### src/rtl/imem_loader_if.sv
// Instruction-memory write port between the boot loader and the core's IMEM.
interface imem_loader_if #(
   parameter int ADDR_W = 8
) ();
   logic              imem_we;
   logic [ADDR_W-1:0] imem_addr;
   logic [31:0]       imem_wdata;

   modport master (output imem_we, output imem_addr, output imem_wdata);
   modport slave  (input  imem_we, input  imem_addr, input  imem_wdata);
endinterface

### src/rtl/imem_loader.sv
// Boot-time loader: receives a length-prefixed program image over UART 8N1,
// packs little-endian 32-bit words into instruction memory, then releases
// the core reset. Framing errors and oversize images park the block in ERR.
//
// state    | meaning
// ---------+-----------------------------------------------------------
// RX_IDLE  | line idle, waiting for a falling edge
// RX_START | half-bit wait, then confirm start bit (else false start)
// RX_DATA  | sample 8 data bits, one per bit period, LSB first
// RX_STOP  | sample stop bit; 1 -> byte_valid, 0 -> frame_err
// LD_HDR0  | waiting for word-count low byte
// LD_HDR1  | waiting for word-count high byte, range check
// LD_DATA  | assembling words and writing them to IMEM
// LD_DONE  | image loaded, core released, further input ignored
// LD_ERR   | load failed, core held in reset until rst_n
module imem_loader #(
   parameter int CLKS_PER_BIT = 16,
   parameter int ADDR_W       = 8
) (
   input  logic                clk,
   input  logic                rst_n,
   input  logic                uart_rx,
   imem_loader_if.master       imem,
   output logic                core_rst_n,
   output logic                busy,
   output logic                done,
   output logic                err
);

   localparam int CNT_W = $clog2(CLKS_PER_BIT);
   localparam logic [CNT_W-1:0] FULL_BIT = CNT_W'(CLKS_PER_BIT - 1);
   localparam logic [CNT_W-1:0] HALF_BIT = CNT_W'(CLKS_PER_BIT / 2 - 1);
   // Depth is compared in 17 bits so that a 16-bit count of 2^16 still fits.
   localparam logic [16:0]      DEPTH    = 17'(1) << ADDR_W;

   typedef enum logic [1:0] {RX_IDLE, RX_START, RX_DATA, RX_STOP} rx_state_t;
   typedef enum logic [2:0] {LD_HDR0, LD_HDR1, LD_DATA, LD_DONE, LD_ERR} ld_state_t;

   rx_state_t         rx_state, rx_nxt;
   ld_state_t         ld_state, ld_nxt;

   logic              rx_s1, rx_s2;
   logic [CNT_W-1:0]  bit_cnt;
   logic [2:0]        bit_idx;
   logic [7:0]        rx_shreg;
   logic              byte_valid;
   logic              frame_err;

   logic [15:0]       n_words;
   logic [15:0]       word_cnt;
   logic [1:0]        byte_idx;
   logic [31:0]       word_buf;
   logic              we_q;
   logic [ADDR_W-1:0] addr_q;
   logic [31:0]       wdata_q;
   logic              busy_nxt;

   logic              cnt_zero;
   logic              start_evt;
   logic              false_start;
   logic [15:0]       hdr_n;
   logic              last_word;

   assign cnt_zero    = (bit_cnt == '0);
   assign start_evt   = (rx_state == RX_IDLE) && !rx_s2;
   assign false_start = (rx_state == RX_START) && cnt_zero && rx_s2;
   assign hdr_n       = {rx_shreg, n_words[7:0]};
   assign last_word   = (byte_idx == 2'd3) && (word_cnt == n_words - 16'd1);

   // Two-flop synchronizer; idles high so reset does not look like a start bit.
   always_ff @(posedge clk or negedge rst_n) begin
      if (!rst_n) begin
         rx_s1 <= 1'b1;
         rx_s2 <= 1'b1;
      end else begin
         rx_s1 <= uart_rx;
         rx_s2 <= rx_s1;
      end
   end

   // Receiver next-state decode.
   always_comb begin
      rx_nxt = rx_state;
      case (rx_state)
         RX_IDLE:  if (!rx_s2) rx_nxt = RX_START;
         RX_START: if (cnt_zero) rx_nxt = rx_s2 ? RX_IDLE : RX_DATA;
         RX_DATA:  if (cnt_zero && (bit_idx == 3'd7)) rx_nxt = RX_STOP;
         RX_STOP:  if (cnt_zero) rx_nxt = RX_IDLE;
         default:  rx_nxt = RX_IDLE;
      endcase
   end

   // Receiver state, bit timer and shift register; byte_valid/frame_err are
   // registered so they appear the cycle after the stop-bit sample.
   always_ff @(posedge clk or negedge rst_n) begin
      if (!rst_n) begin
         rx_state   <= RX_IDLE;
         bit_cnt    <= '0;
         bit_idx    <= '0;
         rx_shreg   <= '0;
         byte_valid <= 1'b0;
         frame_err  <= 1'b0;
      end else begin
         rx_state   <= rx_nxt;
         byte_valid <= 1'b0;
         frame_err  <= 1'b0;
         case (rx_state)
            RX_IDLE: bit_cnt <= HALF_BIT;
            RX_START: begin
               if (cnt_zero) begin
                  bit_cnt <= FULL_BIT;
                  bit_idx <= '0;
               end else begin
                  bit_cnt <= bit_cnt - 1'b1;
               end
            end
            RX_DATA: begin
               if (cnt_zero) begin
                  rx_shreg <= {rx_s2, rx_shreg[7:1]};
                  bit_idx  <= bit_idx + 1'b1;
                  bit_cnt  <= FULL_BIT;
               end else begin
                  bit_cnt <= bit_cnt - 1'b1;
               end
            end
            RX_STOP: begin
               if (cnt_zero) begin
                  if (rx_s2) byte_valid <= 1'b1;
                  else       frame_err  <= 1'b1;
               end else begin
                  bit_cnt <= bit_cnt - 1'b1;
               end
            end
            default: bit_cnt <= '0;
         endcase
      end
   end

   // Loader next-state and busy decode.
   always_comb begin
      ld_nxt   = ld_state;
      busy_nxt = busy;
      case (ld_state)
         LD_HDR0: begin
            if (frame_err)       ld_nxt = LD_ERR;
            else if (byte_valid) ld_nxt = LD_HDR1;
            if (start_evt)   busy_nxt = 1'b1;
            if (false_start) busy_nxt = 1'b0;
         end
         LD_HDR1: begin
            if (frame_err) begin
               ld_nxt = LD_ERR;
            end else if (byte_valid) begin
               if (hdr_n == 16'd0)              ld_nxt = LD_DONE;
               else if ({1'b0, hdr_n} > DEPTH) ld_nxt = LD_ERR;
               else                             ld_nxt = LD_DATA;
            end
         end
         LD_DATA: begin
            if (frame_err)                    ld_nxt = LD_ERR;
            else if (byte_valid && last_word) ld_nxt = LD_DONE;
         end
         LD_DONE: ld_nxt = LD_DONE;
         LD_ERR:  ld_nxt = LD_ERR;
         default: ld_nxt = LD_ERR;
      endcase
      if ((ld_nxt == LD_DONE) || (ld_nxt == LD_ERR)) busy_nxt = 1'b0;
   end

   // Loader state, header capture, word assembly and IMEM write strobe.
   always_ff @(posedge clk or negedge rst_n) begin
      if (!rst_n) begin
         ld_state <= LD_HDR0;
         busy     <= 1'b0;
         n_words  <= '0;
         word_cnt <= '0;
         byte_idx <= '0;
         word_buf <= '0;
         we_q     <= 1'b0;
         addr_q   <= '0;
         wdata_q  <= '0;
      end else begin
         ld_state <= ld_nxt;
         busy     <= busy_nxt;
         we_q     <= 1'b0;
         case (ld_state)
            LD_HDR0: if (byte_valid) n_words[7:0] <= rx_shreg;
            LD_HDR1: begin
               if (byte_valid) begin
                  n_words[15:8] <= rx_shreg;
                  word_cnt      <= '0;
                  byte_idx      <= '0;
               end
            end
            LD_DATA: begin
               if (byte_valid) begin
                  word_buf <= {rx_shreg, word_buf[31:8]};
                  byte_idx <= byte_idx + 1'b1;
                  if (byte_idx == 2'd3) begin
                     we_q     <= 1'b1;
                     addr_q   <= word_cnt[ADDR_W-1:0];
                     wdata_q  <= {rx_shreg, word_buf[31:8]};
                     word_cnt <= word_cnt + 16'd1;
                  end
               end
            end
            default: ;
         endcase
      end
   end

   assign imem.imem_we    = we_q;
   assign imem.imem_addr  = addr_q;
   assign imem.imem_wdata = wdata_q;
   assign core_rst_n      = (ld_state == LD_DONE);
   assign done            = (ld_state == LD_DONE);
   assign err             = (ld_state == LD_ERR);

endmodule

### src/flat_wrapper.sv
// flat-port wrapper written by rule: the top's interface ports become plain ports
module imem_loader_flat 
#(
   parameter int CLKS_PER_BIT = 16,
   parameter int ADDR_W       = 8
)
  (clk, rst_n, uart_rx, core_rst_n, busy, done, err, imem_imem_we, imem_imem_addr, imem_imem_wdata);
  imem_loader_if #(.ADDR_W(ADDR_W)) imem_i ();
  input  logic clk;
  input  logic rst_n;
  input  logic uart_rx;
  output logic core_rst_n;
  output logic busy;
  output logic done;
  output logic err;
  output wire logic [$bits(imem_i.imem_we)-1:0] imem_imem_we;
  output wire logic [$bits(imem_i.imem_addr)-1:0] imem_imem_addr;
  output wire logic [$bits(imem_i.imem_wdata)-1:0] imem_imem_wdata;
  assign imem_imem_we = imem_i.imem_we;
  assign imem_imem_addr = imem_i.imem_addr;
  assign imem_imem_wdata = imem_i.imem_wdata;
  imem_loader #(.CLKS_PER_BIT(CLKS_PER_BIT), .ADDR_W(ADDR_W)) u_core (.clk(clk), .rst_n(rst_n), .uart_rx(uart_rx), .imem(imem_i), .core_rst_n(core_rst_n), .busy(busy), .done(done), .err(err));
endmodule
### config.mk
export PLATFORM = ihp-sg13g2
export DESIGN_NAME = imem_loader_flat
export DESIGN_NICKNAME = d
export VERILOG_FILES = /design/src/rtl/imem_loader_if.sv /design/src/rtl/imem_loader.sv /design/src/flat_wrapper.sv
export SDC_FILE = /design/constraint.sdc
export NUM_CORES = 1
export LEC_CHECK = 0
export BUFFER_PORTS_ARGS = -buffer_cell sg13g2_buf_2
export CORE_MARGIN = 18
export CORE_UTILIZATION = 55
export CTS_CLUSTER_SIZE = 4
export DETAILED_ROUTE_END_ITERATION = 12
export PLACE_DENSITY = 0.8
export RECOVER_POWER = 100
export SLEW_MARGIN = 40
export SYNTH_ARGS = -nofsm -noshare
export SYNTH_HDL_FRONTEND = slang
export SYNTH_SLANG_ARGS = --single-unit
### constraint.sdc
create_clock -name clk -period 2.2 [get_ports clk]
set_input_delay 0.11 -clock clk [delete_from_list [all_inputs] [get_ports clk]]
set_output_delay 0.11 -clock clk [all_outputs]
set_load 0.05 [all_outputs]
Word level (Yosys, flattened, before mapping). Index checks and enable logic that the tools add are counted.

Word-level logic and storage cells: 113. Input bits: 3. Output and inout bits: 45. Flip-flop bits (word level): 132.

$add $sub $neg: 5. Muxes and demuxes: 41. Magnitude comparators: 1. Reduce and logical (&&, ||, !) cells: 27. Equal/unequal tests: 21.

Operator list (count): two-way mux 16 bit (3); one-hot mux 16 bit (2 select lines) (1); two-way mux 3 bit (10); adder 16 x 1 -> 16 bit, second input constant (1); equality test 16 bit (1); greater-than comparator 16 x 9 -> 1 bit, second input constant (1); logical NOT 16 bit (1); subtractor 16 x 1 -> 16 bit, second input constant (1); two-way mux 2 bit (7); inequality test 2 x 1 -> 1 bit, second input constant (7); two-way mux 1 bit (13); one-hot mux 3 bit (4 select lines) (1); one-hot mux 4 bit (3 select lines) (1); AND reduction 2 bit (5); equality test 3 x 2 -> 1 bit, second input constant (3); equality test 3 bit, second input constant (3); AND reduction 3 bit (3); two-way mux 4 bit (2); one-hot mux 2 bit (4 select lines) (1); AND reduction 4 bit (2); equality test 2 bit, second input constant (3); logical AND 1 bit (6); one-hot mux 3 bit (2 select lines) (1); nonzero test 2 bit (3); other kinds (14) (15).

Depth between registers and ports, before layout. Gate-level depths: netlist of run 1.

Word-level depth: 11. Mapped depth: 8. Gate-level depth less buffers: 6.

Worst setup path after synthesis of run 1. Ideal clock, no wire load.

Kind: reg2reg. Start point: register u_core.n_words[1]. End point: register u_core.busy. Path buffers: 1. Stages on the path, launching flop included: 8. Slack: 0.884 ns. Library setup time: 0.123 ns. Clock period less this slack: 1.316 ns. Arrival: 1.193 ns. Required time: 2.077 ns. Cells stage by stage: dfrbpq_1 -> buf_8 -> or4_2 -> nor3_1 -> mux2_1 -> or4_1 -> nor4_2 -> nor4_1.

Longest elaborated chain between the ends: 11. Elaborated cells on any way between the ends: 20. Classes of those cells: 1 x add/sub; 1 x order compare; 3 x eq/ne; 8 x mux; 7 x reduce/logical.

RTL lines: from (decl) (line imem_loader.sv:49) `logic [15:0] n_words;`; from (signal assigned) (line imem_loader.sv:187) `LD_HDR0: if (byte_valid) n_words[7:0] <= rx_shreg;`; subtractor 16 x 1 -> 16 bit (line imem_loader.sv:68) `assign last_word = (byte_idx == 2'd3) && (word_cnt == n_words - 16'd1);`; equality test 16 bit (line imem_loader.sv:68); logical AND 1 bit (line imem_loader.sv:68); logical AND 1 bit (line imem_loader.sv:161) `else if (byte_valid && last_word) ld_nxt = LD_DONE;`; two-way mux 3 bit (line imem_loader.sv:161); two-way mux 3 bit (line imem_loader.sv:160) `if (frame_err) ld_nxt = LD_ERR;`; one-hot mux 3 bit (4 select lines) (*) (line imem_loader.sv:143) `case (ld_state)`; equality test 3 x 2 -> 1 bit or equality test 3 bit (tied branches) (line imem_loader.sv:167) `if ((ld_nxt == LD_DONE) || (ld_nxt == LD_ERR)) busy_nxt = 1'b0;`; logical OR 1 bit (*) (line imem_loader.sv:167); nonzero test 3 bit (no line) or nonzero test 2 bit (tied branches); AND reduction 2 bit (no line); to (signal assigned) (line imem_loader.sv:184) `busy <= busy_nxt;`; to (decl) (line imem_loader.sv:25) `output logic busy,`.

Mark *: on every way between the ends. The rest lies on a longest branch, timed or not. A chain may end at the register's enable or synchronous reset.

Final worst setup path of run 1.
Start point: register u_core.n_words[0]. End point: register u_core.busy.

The elaborated chain is that of the path after synthesis.

==> results_dict.tcl, run 1 <==
set metrics [dict create \
    status "finished with violations" \
    violations "max-fanout violations" \
    fillers 829 \
    cts.clk_slew.worst_paths_ns 0.04 \
    clockBufferDepth 3 \
    required_ns 2.49 \
    fin_util_pct 63.9 \
    clock_power_share_pct 32.6 \
    yosys_warnings 1 \
    syn_inst 478 \
    synth_seq_cells 124 \
    drive_above_1_share_pct 9.25 \
    hold_viol_final 0 \
    fin_crit_sh_pct 70.9 \
    io_buffers 47 \
    cts-root-buf "buf_4" \
    remaining_drc_errors 0 \
    hpwl_mm 11.3 \
    grt_pass1_wl_mm 26.0 \
    worstSetupPathType "reg -> reg" \
    placementRows 35 \
    die_h_um 173 \
    worstSetupEndpointType "flip-flop" \
    grt.total_usage_pct 7.35 \
    syn2layout_area_growth_pct 11.8 \
    clk_latency_ns 0.42 \
    startpoint "u_core.n_words[0]" \
    gp_congestion 0.489 \
    vias_per_cell 6.42 \
    first_pass_iters 4 \
    ys_seq_area_share_pct 59.0 \
    synth_cell_types 32 \
    core_mm2 0.0180 \
    setup_violations 0 \
    start_util_pct 57.1 \
    avgSynthCellArea_um2 21.6 \
    diodes 0 \
    placed_area_mm2 0.0107 \
    slew_headroom_pct 82.5 \
    final_area_mm2 0.0115 \
    rsz0062_at_grt "no" \
    finalPower_w 0.00529 \
    worstMarginPinSlew_ns 0.438 \
    postCtsResizedCells 0 \
    hold_class "in -> reg" \
    wl_per_cell_um 27.1 \
    worstReg2RegStart "u_core.n_words[0]" \
    fin_worst_skew_ns 0.00755 \
    min_period_ns 1.56 \
    htree_levels 5 \
    die_w_um 173 \
    grt_pass1_vias 3970 \
    grt_overflow_total 0 \
    ant_nets 0 \
    vdd_ir_drop_max_mv 7.29 \
    cts_tree "done" \
    critPathLaunchType "flip-flop" \
    arrival_ns 1.85 \
    switchingPower_w 0.000912 \
    drt-total-wl_mm 15.8 \
    maxCapViolCount 0 \
    p_per_area_mw_per_mm2 459 \
    p_seq_share_pct 61.1 \
    fanout_violations 1 \
    swShare_pct 17.2 \
    dieArea_mm2 0.0299 \
    min_from "uart_rx" \
    fin_nets 585 \
    drt_iter0_drc 230 \
    netlist_area_mm2 0.0103 \
    synthFlopType "dfrbpq_1" \
    combPwrFrac_pct 6.3 \
    cts.sinks 124 \
    fmax_mhz 641 \
    syn_nets 481 \
    grt_max_degree 17 \
    slew_violations 0 \
    taps 0 \
    antenna_found_initial 0 \
    cp_max_fo 8 \
    power_leakage_nw 485 \
    internal_power_w 0.00438 \
    reg2reg_slack_ns 0.64 \
    via_count 3752 \
    numCtsBuffers 49 \
    ios 48 \
    tns_ns 0 \
]
[area by class of cell]
type | count | area [um^2] | area share [%]
Clock buffer | 49 | 856 | 7.43
Clock inverter | 4 | 21.8 | 0.189
Inverter | 13 | 70.8 | 0.614
Multi-Input combinational cell | 304 | 3820 | 33.2
Sequential cell | 124 | 6070 | 52.7
Timing Repair Buffer | 90 | 673 | 5.84
[repair_timing]
item	in CTS	in global routing
hold buffers	2	0
hold endpoints to repair	3	0
setup buffers	0	0
[cell usage after synthesis (2+ instances only)]
cell / number / area, um^2
a21o_1: 4 / 50.8
a21oi_1: 12 / 109
a221oi_1: 2 / 29.0
a22oi_1: 3 / 32.5
and2_1: 11 / 99.8
and3_1: 3 / 38.1
buf_1: 29 / 210
buf_2: 4 / 36.3
buf_4: 2 / 29.0
buf_8: 2 / 47.2
dfrbpq_1: 124 / 6070
inv_1: 13 / 70.8
mux2_1: 94 / 1710
nand2_1: 22 / 160
nand2b_1: 12 / 109
nand3_1: 11 / 99.8
nand3b_1: 4 / 50.8
nand4_1: 8 / 87.1
nor2_1: 28 / 203
nor2b_1: 7 / 63.5
nor3_1: 15 / 136
nor4_1: 8 / 87.1
nor4_2: 3 / 65.3
o21ai_1: 21 / 191
or2_1: 2 / 18.1
or4_1: 2 / 29.0
xnor2_1: 17 / 247
xor2_1: 11 / 160
[worst paths after layout]
check                                                  end  depth (start not counted)
worst max-delay path                           u_core.busy                          6
worst min-delay path                          u_core.rx_s1                          3
worst max register to register                 u_core.busy                          6
worst min register to register                u_core.rx_s2                          0
max in group asynchronous       u_core.imem.imem_wdata[22]                          5
min in group asynchronous              u_core.word_cnt[13]                          2
[worst max-delay path: stages, from the launching register on]
cell and delay (ns):
dfrbpq_1 0.24, nor4_2 0.37, nand4_1 0.21, mux2_1 0.17, or4_1 0.20, nor4_1 0.17
nor4_1 0.08
[cells in the final DEF, fill, tap and decap left out, types with 7 or more instances in the layout]
cell type,count
nor2b_1,7
inv_1,17
buf_1,87
mux2_1,94
o21ai_1,21
buf_8,16
nor4_1,9
nand3_1,11
buf_4,33
nand2b_1,12
and2_1,11
dfrbpq_1,124
xnor2_1,17
nand2_1,22
a21oi_1,12
xor2_1,11
nand4_1,8
nor2_1,28
nor3_1,15
[metal layers]
metal,vias up,routed length (um),track usage [%],share of wire (%)
Metal2,1685,8420,19.0,53
Metal1,1974,-,-,-
Metal3,91,6870,11.2,43
Metal5,-,3,0,0.019
Metal4,2,507,0.225,3.2
[per-stage QoR]
step | cells | worst slack (ns) | hold WS (ns)
after floorplan | 478 | 0.884 | 0.161
after global placement | 529 | 0.697 | 0.187
after detailed placement | 529 | 0.672 | 0.190
after CTS | 584 | 0.646 | 0.145
after global routing | 584 | 0.499 | 0.141
final | 584 | 0.641 | 0.157
[power groups by stage]
stage | Combinational [W] | Clock, W | Sequential [W]
6_report | 0.000334 | 0.00172 | 0.00323
5_1_grt | 0.000374 | 0.00186 | 0.00324
4_1_cts | 0.000336 | 0.00174 | 0.00323
3_5_place_dp | 0.000330 | 0 | 0.00327
3_3_place_gp | 0.000319 | 0 | 0.00326
2_1_floorplan | 0.000252 | 0 | 0.00325
[kinds of logic after synthesis]
| kind of cell | synth area share (%) |
|---|---|
| AOI/OAI and AO/OA | 4.00 |
| xor gates and xnor gates | 3.95 |
| buffers and inverters | 3.82 |
| DFF | 59.0 |
| muxes | 16.7 |
| and+or+nand+nor | 12.5 |
[sequential cells by signal, indices dropped and copies added (netlist names)]
signal                  cells
u_core.imem.imem_we         1
u_core.byte_idx             2
u_core.bit_idx              3
u_core.byte_valid           1
u_core.imem.imem_wdata     32
u_core.bit_cnt              4
u_core.imem.imem_addr       8
u_core.rx_s1                1
u_core.n_words             16
u_core.word_buf            24
u_core.word_cnt            16
u_core.ld_state             3
u_core.rx_state             2
u_core.busy                 1
u_core.frame_err            1
u_core.rx_shreg             8
u_core.rx_s2                1
Power figures use the tool's default switching activity.
==> run 2, diff against run 1 <==
--- a/config.mk
+++ b/config.mk
@@ -7,10 +7,10 @@
 export LEC_CHECK = 0
 export BUFFER_PORTS_ARGS = -buffer_cell sg13g2_buf_2
 export CORE_MARGIN = 18
-export CORE_UTILIZATION = 55
+export CORE_UTILIZATION = 53
 export CTS_CLUSTER_SIZE = 4
 export DETAILED_ROUTE_END_ITERATION = 12
-export PLACE_DENSITY = 0.8
+export PLACE_DENSITY = 0.81
 export RECOVER_POWER = 100
 export SLEW_MARGIN = 40
 export SYNTH_ARGS = -nofsm -noshare
==> constraint.sdc (replaced) <==
create_clock -name clk -period 1.4 [get_ports clk]
set_input_delay 0.07 -clock clk [delete_from_list [all_inputs] [get_ports clk]]
set_output_delay 0.07 -clock clk [all_outputs]
set_load 0.05 [all_outputs]
==> results_dict.tcl, run 2 (synthesized netlist as in run 1, its figures left out) <==
set metrics [dict create \
    tns_ns 0 \
    startpoint "u_core.n_words[1]" \
    remaining_drc_errors 0 \
    wl_per_cell_um 29.1 \
    critPathLaunchType "flip-flop" \
    worstReg2RegStart "u_core.n_words[1]" \
    cts.clk_slew.worst_paths_ns 0.02 \
    grt_pass1_wl_mm 28.8 \
    p_per_area_mw_per_mm2 831 \
    timing.rr.end "u_core.busy" \
    via_count 4000 \
    drt_iter0_drc 236 \
    worstSetupPathType "reg -> reg" \
    grt_pass1_vias 4208 \
    reg2reg_slack_ns 0.04 \
    grt.total_usage_pct 8.08 \
    layout_commonest_cell "dfrbpq_1" \
    antenna_found_initial 0 \
    largest_reg_flops 32 \
    status "finished with violations" \
    cts-root-buf "buf_8" \
    core_mm2 0.0189 \
    ant_nets 0 \
    worstSetupEndpointType "flip-flop" \
    die_w_um 175 \
    grt_max_degree 17 \
    violations "max-fanout violations" \
    rsz0062_at_grt "yes" \
    start_util_pct 54.6 \
    cp_slowest_cell "or4_2" \
    fmax_mhz 737 \
    vdd_ir_drop_max_mv 7.88 \
    syn2layout_area_growth_pct 21.2 \
    fin_worst_skew_ns 0.00482 \
    numCtsBuffers 49 \
    slew_violations 0 \
    worstMarginPinSlew_ns 0.343 \
    ios 48 \
    hold_depth 3 \
    critPathMaxStageDelay_ns 0.29 \
    fin_nets 617 \
    die_h_um 175 \
    hpwl_mm 12.6 \
    cp_max_fo 4 \
    gp_congestion 0.485 \
    power_leakage_nw 504 \
    io_buffers 47 \
    grt_overflow_total 0 \
    vias_per_cell 6.49 \
    fin_hold_ws_ns 0.180 \
    first_pass_iters 4 \
    slew_headroom_pct 86.3 \
    htree_levels 5 \
    cts_tree "done" \
    drt-total-wl_mm 17.9 \
    taps 0 \
    fin_util_pct 66.1 \
    drive_above_1_share_pct 11.9 \
    fin_crit_sh_pct 96.9 \
    maxCapViolCount 0 \
    min_period_ns 1.36 \
    fanout_violations 1 \
    crit_chain "or4_2 -> o21ai_1 -> nand4_1 -> a21o_1 -> nor4_2 -> nor4_1" \
    setup_violations 0 \
    hold_class "in -> reg" \
    rr_worst_depth 6 \
    final_cell_mix "dfrbpq_1, buf_1, mux2_1, buf_8, nor2_1" \
    diodes 0 \
    finalPower_w 0.0104 \
    arrival_ns 1.59 \
    min_from "uart_rx" \
    required_ns 1.63 \
    worstHoldEndpoint "u_core.rx_s1" \
    clockBufferDepth 3 \
    clk_latency_ns 0.36 \
    dieArea_mm2 0.0308 \
    placementRows 36 \
    hold_viol_final 0 \
    cts.sinks 124 \
]
run 2: cell types whose count changed in the layout (fill, tap and decap cells not counted), sizes merged:
cell / delta
buf: +32
run 2: layout make-up:
cell class,instances,area [um^2]
Inverter,13,70.8
Clock buffer,49,1500
Clock inverter,4,21.8
Timing Repair Buffer,122,933
Multi-Input combinational cell,304,3880
Sequential cell,124,6070
Fill cell,829,6400
run 2: worst max-delay path by stage:
stage                              end  slack [ns]  depth (start not counted)
CTS                        u_core.busy       0.002                          7
global route               u_core.busy       -0.04                          7
floorplan                  u_core.busy        0.08                          7
finish                     u_core.busy        0.04                          6
global placement    u_core.ld_state[0]        0.07                          6
detailed placement         u_core.busy       -0.03                          6
run 2: per-layer routing:
metal,routed length (um),global-route usage (%),vias to the layer above
Metal5,21,0,-
Metal2,9850,21.6,1850
Metal3,7390,11.8,106
Metal4,655,0.162,4
Metal1,-,-,2040
run 2: worst max-delay path: cells and delay by family, from the launching register on:
| kind | cells | cell delay (ns) |
|---|---|---|
| AO/OA/AOI/OAI | 2 | 0.36 |
| AND/OR/NAND/NOR | 4 | 0.67 |
| flip-flops | 1 | 0.21 |
run 2: repair_timing:
item / CTS / global route
setup buffers: 1 / 6
hold buffers: 2 / 0
endpoints found under the hold margin: 3 / 0
pin swaps: 2 / 4
gates resized for setup: 0 / 11
setup endpoints to repair: 2 / 41
run 2: stage by stage:
stage | instance area (um^2) | std cells | setup WS (ns)
after floorplan | 10300 | 478 | 0.0838
after global placement | 10900 | 554 | 0.0677
after detailed placement | 10900 | 554 | -0.0272
after CTS | 12500 | 610 | 0.00232
after global routing | 12500 | 616 | -0.0400
final | 12500 | 616 | 0.0431
run 2: report_power, final:
part	total, W	switching, W	internal [W]
Clock	0.00472	0.00133	0.00339
Sequential	0.00510	0.0000965	0.00500
Combinational	0.000560	0.000356	0.000204
Total	0.0104	0.00178	0.00859
==> run 3, diff against run 2 <==
--- a/config.mk
+++ b/config.mk
@@ -7,10 +7,11 @@
 export LEC_CHECK = 0
 export BUFFER_PORTS_ARGS = -buffer_cell sg13g2_buf_2
 export CORE_MARGIN = 18
-export CORE_UTILIZATION = 53
+export CORE_UTILIZATION = 25
 export CTS_CLUSTER_SIZE = 4
 export DETAILED_ROUTE_END_ITERATION = 12
-export PLACE_DENSITY = 0.81
+export MAX_ROUTING_LAYER = Metal4
+export PLACE_DENSITY = 0.43
 export RECOVER_POWER = 100
 export SLEW_MARGIN = 40
 export SYNTH_ARGS = -nofsm -noshare
==> constraint.sdc (replaced) <==
create_clock -name clk -period 1.48 [get_ports clk]
set_input_delay 0.074 -clock clk [delete_from_list [all_inputs] [get_ports clk]]
set_output_delay 0.074 -clock clk [all_outputs]
set_load 0.05 [all_outputs]
==> results_dict.tcl, run 3 (synthesized netlist as in run 1, its figures left out) <==
set metrics [dict create \
    placementRows 53 \
    final_cell_count_no_fill 612 \
    maxCapViolCount 0 \
    arrival_ns 1.63 \
    fin_worst_skew_ns 0.00861 \
    cts_tree "done" \
    dieArea_mm2 0.0571 \
    cp_slowest_cell "or4_2" \
    p_per_area_mw_per_mm2 793 \
    antenna_found_initial 0 \
    p_seq_share_pct 49.1 \
    hold_viol_final 0 \
    critPathMaxStageDelay_ns 0.27 \
    remaining_drc_errors 0 \
    hpwl_mm 13.6 \
    numCtsBuffers 49 \
    fin_nets 613 \
    start_util_pct 25.4 \
    wl_metal3_mm 8.54 \
    swShare_pct 17.2 \
    wl_per_cell_um 29.9 \
    crit_chain "or4_2 -> nor3_1 -> mux2_1 -> or4_1 -> nor4_2 -> nor4_1" \
    cp_max_fo 5 \
    power_leakage_nw 1850 \
    htree_levels 5 \
    grt_overflow_total 0 \
    multi_input_area_mm2 0.00383 \
    route.metal4.wl_um 363 \
    die_h_um 239 \
    diodes 0 \
    largest_reg_flops 32 \
    cts.clk_slew.worst_paths_ns 0.03 \
    timing.rr.end "u_core.busy" \
    final_cell_mix "dfrbpq_1, buf_1, mux2_1, buf_8, nor2_1" \
    slew_violations 0 \
    fillers 2627 \
    placed_area_mm2 0.0109 \
    final_area_mm2 0.0124 \
    worstSetupEndpointType "flip-flop" \
    cts.sinks 124 \
    required_ns 1.72 \
    die_w_um 239 \
    reg2reg_slack_ns 0.09 \
    rr_worst_depth 6 \
    ff_latch_area_mm2 0.00607 \
    switchingPower_w 0.00169 \
    critPathLaunchType "flip-flop" \
    grt_max_degree 17 \
    setup_violations 0 \
    layout_commonest_cell "dfrbpq_1" \
    grt.total_usage_pct 6.06 \
    grt_pass1_vias 4129 \
    slew_headroom_pct 89.2 \
    rsz0062_at_grt "no" \
    clockBufferDepth 3 \
    first_pass_iters 4 \
    vias_per_cell 6.26 \
    fin_ws_ns 0.0923 \
    worstMarginPinSlew_ns 0.271 \
    tns_ns 0 \
    clock_power_share_pct 45.6 \
    clk_latency_ns 0.37 \
    worstSetupPathType "reg -> reg" \
    combPwrFrac_pct 5.3 \
    grt_pass1_wl_mm 28.7 \
    core_mm2 0.0406 \
    status "finished with violations" \
    drt-total-wl_mm 18.3 \
    internal_power_w 0.00812 \
    gp_congestion 0.603 \
    ant_nets 0 \
    routedLengthmetal2_mm 9.39 \
    ios 48 \
    fanout_violations 1 \
    fmax_mhz 721 \
    hold_class "in -> async" \
    min_period_ns 1.39 \
    via_count 3831 \
    drt_iter0_drc 172 \
    cts-root-buf "buf_8" \
    drive_above_1_share_pct 9.64 \
    violations "max-fanout violations" \
    vdd_ir_drop_max_mv 6.74 \
    pre_cts_ws_ns 0.0335 \
    fin_crit_sh_pct 93.8 \
    dp_cells 555 \
    syn2layout_area_growth_pct 20.2 \
    postCtsResizedCells 0 \
    taps 0 \
    io_buffers 47 \
    worstReg2RegStart "u_core.n_words[2]" \
]
[run 3: critical path, delay by kind of cell, from the launching register on]
family / cells / cell delay, ns
simple gates: 5 / 0.85
flops: 1 / 0.22
mux: 1 / 0.19
[run 3: worst max-delay path by stage]
stage,endpoint,start,slack [ns]
detailed placement,u_core.ld_state[0],u_core.ld_state[0],0.03
global route,u_core.ld_state[0],u_core.n_words[1],0.003
CTS,u_core.ld_state[0],u_core.ld_state[0],0.007
global placement,u_core.busy,u_core.n_words[2],0.08
floorplan,u_core.busy,u_core.n_words[1],0.16
finish,u_core.busy,u_core.n_words[2],0.09
[run 3: what timing repair did]
item	in CTS	in global routing
endpoints found under the setup margin	0	15
setup buffers	0	3
hold endpoints to repair	1	0
hold buffers	1	0
[run 3: layer usage]
layer	track usage, %	part of all wire [%]
Metal2	10.3	51
Metal3	7.48	47
Metal4	0	2.0
Metal5	-	0
[run 3: power by group through the flow]
stage	Sequential, W	Combinational [W]	Clock [W]
after floorplan	0.00483	0.000375	0
after global placement	0.00485	0.000524	0
after detailed placement	0.00486	0.000524	0
after CTS	0.00482	0.000533	0.00454
after global routing	0.00483	0.000588	0.00473
final	0.00482	0.000519	0.00447
[run 3: per-stage QoR]
step                hold WS (ns)  utilization [%]  total power (W)
global placement           0.185             26.9          0.00537
finish                     0.110             30.5          0.00981
detailed placement         0.184             26.9          0.00538
global route               0.154             30.5           0.0102
floorplan                  0.125                -          0.00521
CTS                      0.00198             30.7          0.00989
[run 3: layout make-up]
cell class                 instances  share of cell area (%)
clock inverter                     4                   0.176
clock buffer                      49                    12.2
sequential                       124                    49.1
inverter                          13                   0.572
multi-input combinational        304                    31.0
timing repair buffer             118                    7.06
